## config.mk

```make
export PLATFORM = asap7
export DESIGN_NAME = controlador_estados_param
export DESIGN_NICKNAME = d
export VERILOG_FILES = /design/src/rtl/controlador_estados_param_pkg.sv /design/src/rtl/controlador_estados_param_amostrador_botao.sv /design/src/rtl/controlador_estados_param.sv
export SDC_FILE = /design/constraint.sdc
export NUM_CORES = 1
export LEC_CHECK = 0
export ABC_CLOCK_PERIOD_IN_PS = 370
export BUFFER_PORTS_ARGS = -buffer_cell BUFx2_ASAP7_75t_R
export CAP_MARGIN = 20
export CORE_UTILIZATION = 57
export CORNER = BC
export CTS_CLUSTER_DIAMETER = 10
export DETAILED_ROUTE_END_ITERATION = 6
export HOLD_SLACK_MARGIN = 3.0
export PLACE_DENSITY = 0.81
export REMOVE_ABC_BUFFERS = 1
export SETUP_SLACK_MARGIN = 2.0
export SLEW_MARGIN = 20
export SYNTH_ARGS = -nofsm -noshare
export SYNTH_HDL_FRONTEND = slang
export SYNTH_HIERARCHICAL = 1
export SYNTH_MINIMUM_KEEP_SIZE = 0
export SYNTH_SLANG_ARGS = --single-unit
```

## constraint.sdc

```tcl
# times in ps, capacitances in fF
create_clock -name clk -period 370 [get_ports clk]
set_clock_uncertainty 20 [all_clocks]
set_input_delay 18.5 -clock clk [delete_from_list [all_inputs] [get_ports clk]]
set_output_delay 18.5 -clock clk [all_outputs]
set_load 5 [all_outputs]
```

## src/rtl/controlador_estados_param_pkg.sv

```systemverilog
// Shared definitions for the Tamagotchi activity controller: one-hot state
// encoding (reused by the display/animation blocks) and a width helper.
package controlador_estados_param_pkg;

  typedef enum logic [3:0] {
    IDLE       = 4'b0000,
    DORMINDO   = 4'b0001,
    COMENDO    = 4'b0010,
    DANDO_AULA = 4'b0100,
    MORTO      = 4'b1000
  } estado_e;

  // Counters must be at least one bit wide even when the range collapses.
  function automatic int largura_min1(input int w);
    return (w < 1) ? 1 : w;
  endfunction

endpackage

```

## src/rtl/controlador_estados_param_amostrador_botao.sv

```systemverilog
// Button sampler: 2-flop synchroniser, level sampled on each prescaler tick,
// and a one-cycle press pulse on a sampled rising edge.
module amostrador_botao (
  input  logic clk,
  input  logic rst_n,
  input  logic botao_i,
  input  logic tick_i,
  output logic press_o
);

  logic sinc1_q, sinc2_q, amostra_q, press_q;

  always_ff @(posedge clk or negedge rst_n) begin
    if (!rst_n) begin
      sinc1_q   <= 1'b0;
      sinc2_q   <= 1'b0;
      amostra_q <= 1'b0;
      press_q   <= 1'b0;
    end else begin
      sinc1_q <= botao_i;
      sinc2_q <= sinc1_q;
      if (tick_i) amostra_q <= sinc2_q;
      // A held button keeps amostra high, so it can only fire once.
      press_q <= tick_i & sinc2_q & ~amostra_q;
    end
  end

  assign press_o = press_q;

endmodule

```

## src/rtl/controlador_estados_param.sv

```systemverilog
// Tamagotchi activity-state controller: sampled buttons and vital levels
// select the pet's state, with action timeout, low-vital alert and change pulse.
module controlador_estados_param
  import controlador_estados_param_pkg::*;
#(
  parameter int LARGURA         = 8,
  parameter int PERIODO_AMOSTRA = 65536,
  parameter int DURACAO_ACAO    = 1024,
  parameter int LIMIAR_ALERTA   = 16
) (
  input  logic               clk,
  input  logic               rst_n,
  input  logic               b1,
  input  logic               b2,
  input  logic [LARGURA-1:0] fome,
  input  logic [LARGURA-1:0] felicidade,
  input  logic [LARGURA-1:0] sono,
  output logic [3:0]         estado,
  output logic               alerta,
  output logic               evento
);

  localparam int PW = largura_min1($clog2(PERIODO_AMOSTRA));
  localparam int TW = largura_min1($clog2(DURACAO_ACAO + 1));

  logic [PW-1:0] presc_q;
  logic          tick;
  logic [1:0]    botoes, press;
  estado_e       estado_q, estado_d;
  logic [TW-1:0] tmr_q;
  logic          alerta_q, evento_q;
  logic          vital_zero, vital_baixo, em_acao, expirou;

  assign tick   = (presc_q == PW'(PERIODO_AMOSTRA - 1));
  assign botoes = {b2, b1};

  for (genvar gi = 0; gi < 2; gi++) begin : g_botao
    amostrador_botao u_amostrador (
      .clk    (clk),
      .rst_n  (rst_n),
      .botao_i(botoes[gi]),
      .tick_i (tick),
      .press_o(press[gi])
    );
  end

  assign vital_zero  = (fome == '0) || (felicidade == '0) || (sono == '0);
  assign vital_baixo = ((fome != '0) && (32'(fome) <= 32'(LIMIAR_ALERTA))) ||
                       ((felicidade != '0) && (32'(felicidade) <= 32'(LIMIAR_ALERTA))) ||
                       ((sono != '0) && (32'(sono) <= 32'(LIMIAR_ALERTA)));
  assign em_acao     = (estado_q == DORMINDO) || (estado_q == COMENDO) ||
                       (estado_q == DANDO_AULA);
  assign expirou     = (DURACAO_ACAO != 0) && (32'(tmr_q) == 32'(DURACAO_ACAO - 1));

  always_comb begin
    estado_d = estado_q;
    if (estado_q == MORTO || vital_zero) begin
      estado_d = MORTO;
    end else begin
      case (estado_q)
        IDLE: begin
          if (press[0] && press[1]) estado_d = DANDO_AULA;
          else if (press[0])        estado_d = COMENDO;
          else if (press[1])        estado_d = DORMINDO;
        end
        DORMINDO, COMENDO, DANDO_AULA: begin
          if (press != 2'b00 || expirou) estado_d = IDLE;
        end
        // Non-one-hot encodings recover to IDLE.
        default: estado_d = IDLE;
      endcase
    end
  end

  always_ff @(posedge clk or negedge rst_n) begin
    if (!rst_n) begin
      presc_q  <= '0;
      estado_q <= IDLE;
      tmr_q    <= '0;
      alerta_q <= 1'b0;
      evento_q <= 1'b0;
    end else begin
      presc_q  <= tick ? '0 : presc_q + PW'(1);
      estado_q <= estado_d;
      evento_q <= (estado_d != estado_q);
      alerta_q <= (estado_d != MORTO) && vital_baixo;
      if (estado_d != estado_q)         tmr_q <= '0;
      else if (em_acao && tmr_q != '1)  tmr_q <= tmr_q + TW'(1);
    end
  end

  assign estado = estado_q;
  assign alerta = alerta_q;
  assign evento = evento_q;

endmodule

```

==> metrics.txt <==
Ys Warns 34; post-route setup TNS 0 ps; final wirelength 453 um; worst path required time roughly 380 ps; Hold WS 5.91 ps; gp weighted congestion 0.542; reg2reg path depth 7; hold path endpoint estado[3]; post-layout instance area 37.0 um^2; CTS H-tree lvls 2; Compound-Gate Fraction of Synth Area 0.108; Final nets 305; gr ovfl total 0; final HPWL from detailed placement between 300 and 400 um; Yosys reg bits 41; GR Util M3 0.143; CTS Sinks 41; Hold WC Path Type primary input to flip-flop; Vert. Die Dim 9.23 um; Vias/cell around 6.0; Setup WS pre-CTS 59.2 ps; Final Non-Filler Cells 330; storage element area 15.5 um^2; DR vias about 2000; top_reg_cell synth DFFASRHQNx1; Final Hold Fails 0; DR pass1 iterations 3; # placed instances 305; hold path start fome[5]; Max clock buf depth 2; Post-synth ARST share 1.00; Mapped Area 29.8 um^2; clock latency on the worst-skew pair 39 ps; outcome finished, final reports clean; Least-Margin Pin Slew 133 ps; Root Driver BUFx2; Die Area 85.3 um^2; Routed WL per cell between 1 and 1.5 um; Simple-Gate Fraction of Synth Area 0.239; GRT Util Overall 0.0696; P_leak 17.7 nW; CTS tree built; first-pass GRT wire length between 700 and 800 um; io pins 34; Pins Over Slew Limit 0; CP endpoint kind flip-flop; largest net degree at the start of global routing 42; placed instance area 35.1 um^2; r2r setup slk 53 ps; Clock Pin Slew Worst Setup and Hold Paths between 20 and 30 ps; M2 Track Usage GR 0.132; slew margin rel. 0.584; Max Clock Freq 3.15 GHz; layout cell share with drive strength beyond 1 0.381; XOR/XNOR share of the synthesized area 0.0865; RSZ-0062 raised after global routing false; Num CTS Buffers 5; Worst Path Arrival 324 ps; Tcrit/Tclk final 0.858; cell count after synthesis roughly 190; crit path from presc_q[0]; DRC 0; synthesized area per cell 0.160 um^2; critical path type flip-flop to flip-flop; worst hold path depth 5; final worst setup slack 52.6 ps; Multi-input gate area about 13 um^2; core area 50.4 um^2; Crit Reg-Reg Startpoint presc_q[0]; crit start category flip-flop; area added between synthesis and finish 24.2%; Fillers 268; main combinational cell family by area after synthesis simple AND/OR/NAND/NOR gates; sequential area share after synthesis 0.521; Site Rows 26; Crit Path Max Fanout 6; minimum clock period 317 ps; pwr dens 5640 nW/um^2; Reg-to-Reg End g_botao[0].u_amostrador/press_o; synth unique cells 31; VDD IR max 0.00181 V; final setup violating endpoints 0; fraction of the mapped netlist area in adder cells 0; DRT antenna net count 0; Die X-Extent 9.23 um; buffers added on ports 33; n_diodes 0; max_cap viols 0; grt M4 use 0.0247; grt peak-use layer M3; vias in the first global route 1998; Initial Utilization 0.592; 1st-iter DRT viols 42
==> layout make-up <==
cell class,instances,share of cell area
clock inverters,1,0.00197
flip-flops and latches,41,0.420
tie cells,41,0.0484
inverters,22,0.0260
clock buffers,7,0.0165
well taps,52,0.0409
multi-input cells,116,0.348
repair buffers,50,0.0984
==> worst max-delay path, stage by stage (launching register included) <==
cell and delay (ps):
DFFASRHQNx1 58, OR5x1 46, OR4x2 39, OR5x1 42
OR3x2 30, OR2x2 21, NOR2x1 20, AND3x2 26
==> metal layers <==
metal	routed length [um]	part of all wire
M5	34	0.075
M4	33	0.073
M3	235	0.52
M6	0	0
M7	0	0
M2	149	0.33
==> state kept, by name (all words and copies together) (netlist names) <==
name	cells
alerta	1
estado	4
evento	1
g_botao.u_amostrador/amostra_q	2
g_botao.u_amostrador/press_o	2
g_botao.u_amostrador/sinc1_q	2
g_botao.u_amostrador/sinc2_q	2
presc_q	16
tmr_q	11
==> power by group <==
| part | switching, mW | internal [mW] |
|---|---|---|
| clock | 0.0539 | 0.0354 |
| combinational | 0.0110 | 0.00864 |
| sequential | 0.000468 | 0.0995 |
==> cell usage after synthesis (2+ instances only) <==
| cell | n | share of area |
|---|---|---|
| AND2x2 | 12 | 0.035 |
| OA21x2 | 4 | 0.014 |
| DFFASRHQNx1 | 41 | 0.52 |
| AO32x1 | 3 | 0.012 |
| AND4x1 | 4 | 0.014 |
| INVx1 | 22 | 0.032 |
| OA211x2 | 3 | 0.012 |
| BUFx2 | 4 | 0.0098 |
| TIEHIx1 | 3 | 0.0044 |
| OR3x4 | 3 | 0.013 |
| OAI22x1 | 3 | 0.015 |
| OAI21x1 | 8 | 0.031 |
| XNOR2x2 | 2 | 0.011 |
| NAND3x1 | 2 | 0.011 |
| NOR2x1 | 7 | 0.021 |
| NAND2x1 | 6 | 0.018 |
| OR4x1 | 12 | 0.041 |
| OR5x1 | 3 | 0.012 |
| AND3x1 | 7 | 0.021 |
| AND5x1 | 2 | 0.0078 |
| OR2x2 | 6 | 0.018 |
| AO21x1 | 3 | 0.0088 |
| OR3x1 | 5 | 0.015 |
| AND3x2 | 2 | 0.0068 |
| XOR2x2 | 13 | 0.070 |
==> cells by family (layout without fill, tap and decap cells) <==
kind of cell | count (synthesis) | count (layout)
buffers and inverters | 26 | 80
other | 3 | 41
AO/OA/AOI/OAI | 27 | 27
XOR/XNOR | 16 | 16
AND/OR/NAND/NOR | 73 | 73
flip-flops | 41 | 41
==> worst max path at each step <==
stage	end
global route	g_botao[1].u_amostrador/press_o
detailed placement	g_botao[0].u_amostrador/press_o
CTS	g_botao[0].u_amostrador/press_o
floorplan	g_botao[0].u_amostrador/press_o
finish	g_botao[0].u_amostrador/press_o
global placement	g_botao[1].u_amostrador/press_o
==> cell usage in the layout (no fill, tap or decap), drive strengths merged, types with 4 or more instances in the layout <==
master and instances:
AND2 12, AND3 9, AND4 4, BUF 57, DFFASRHQN 41, INV 23
NAND2 6, NOR2 7, OA21 4, OAI21 8, OR2 6, OR3 9
OR4 13, TIEHI 41, XOR2 14
==> metrics by stage <==
step	util	power (mW)
floorplan	-	0.109
global placement	0.697	0.119
detailed placement	0.697	0.119
CTS	0.735	0.209
global route	0.735	0.215
finish	0.735	0.209
==> repair_timing <==
item                                   4_1_cts  5_1_grt
hold buffers                                17        0
resized for setup                            0        0
setup buffers                                0        0
endpoints found under the hold margin       44        0
No activity file was read; power rests on OpenSTA's default activity.
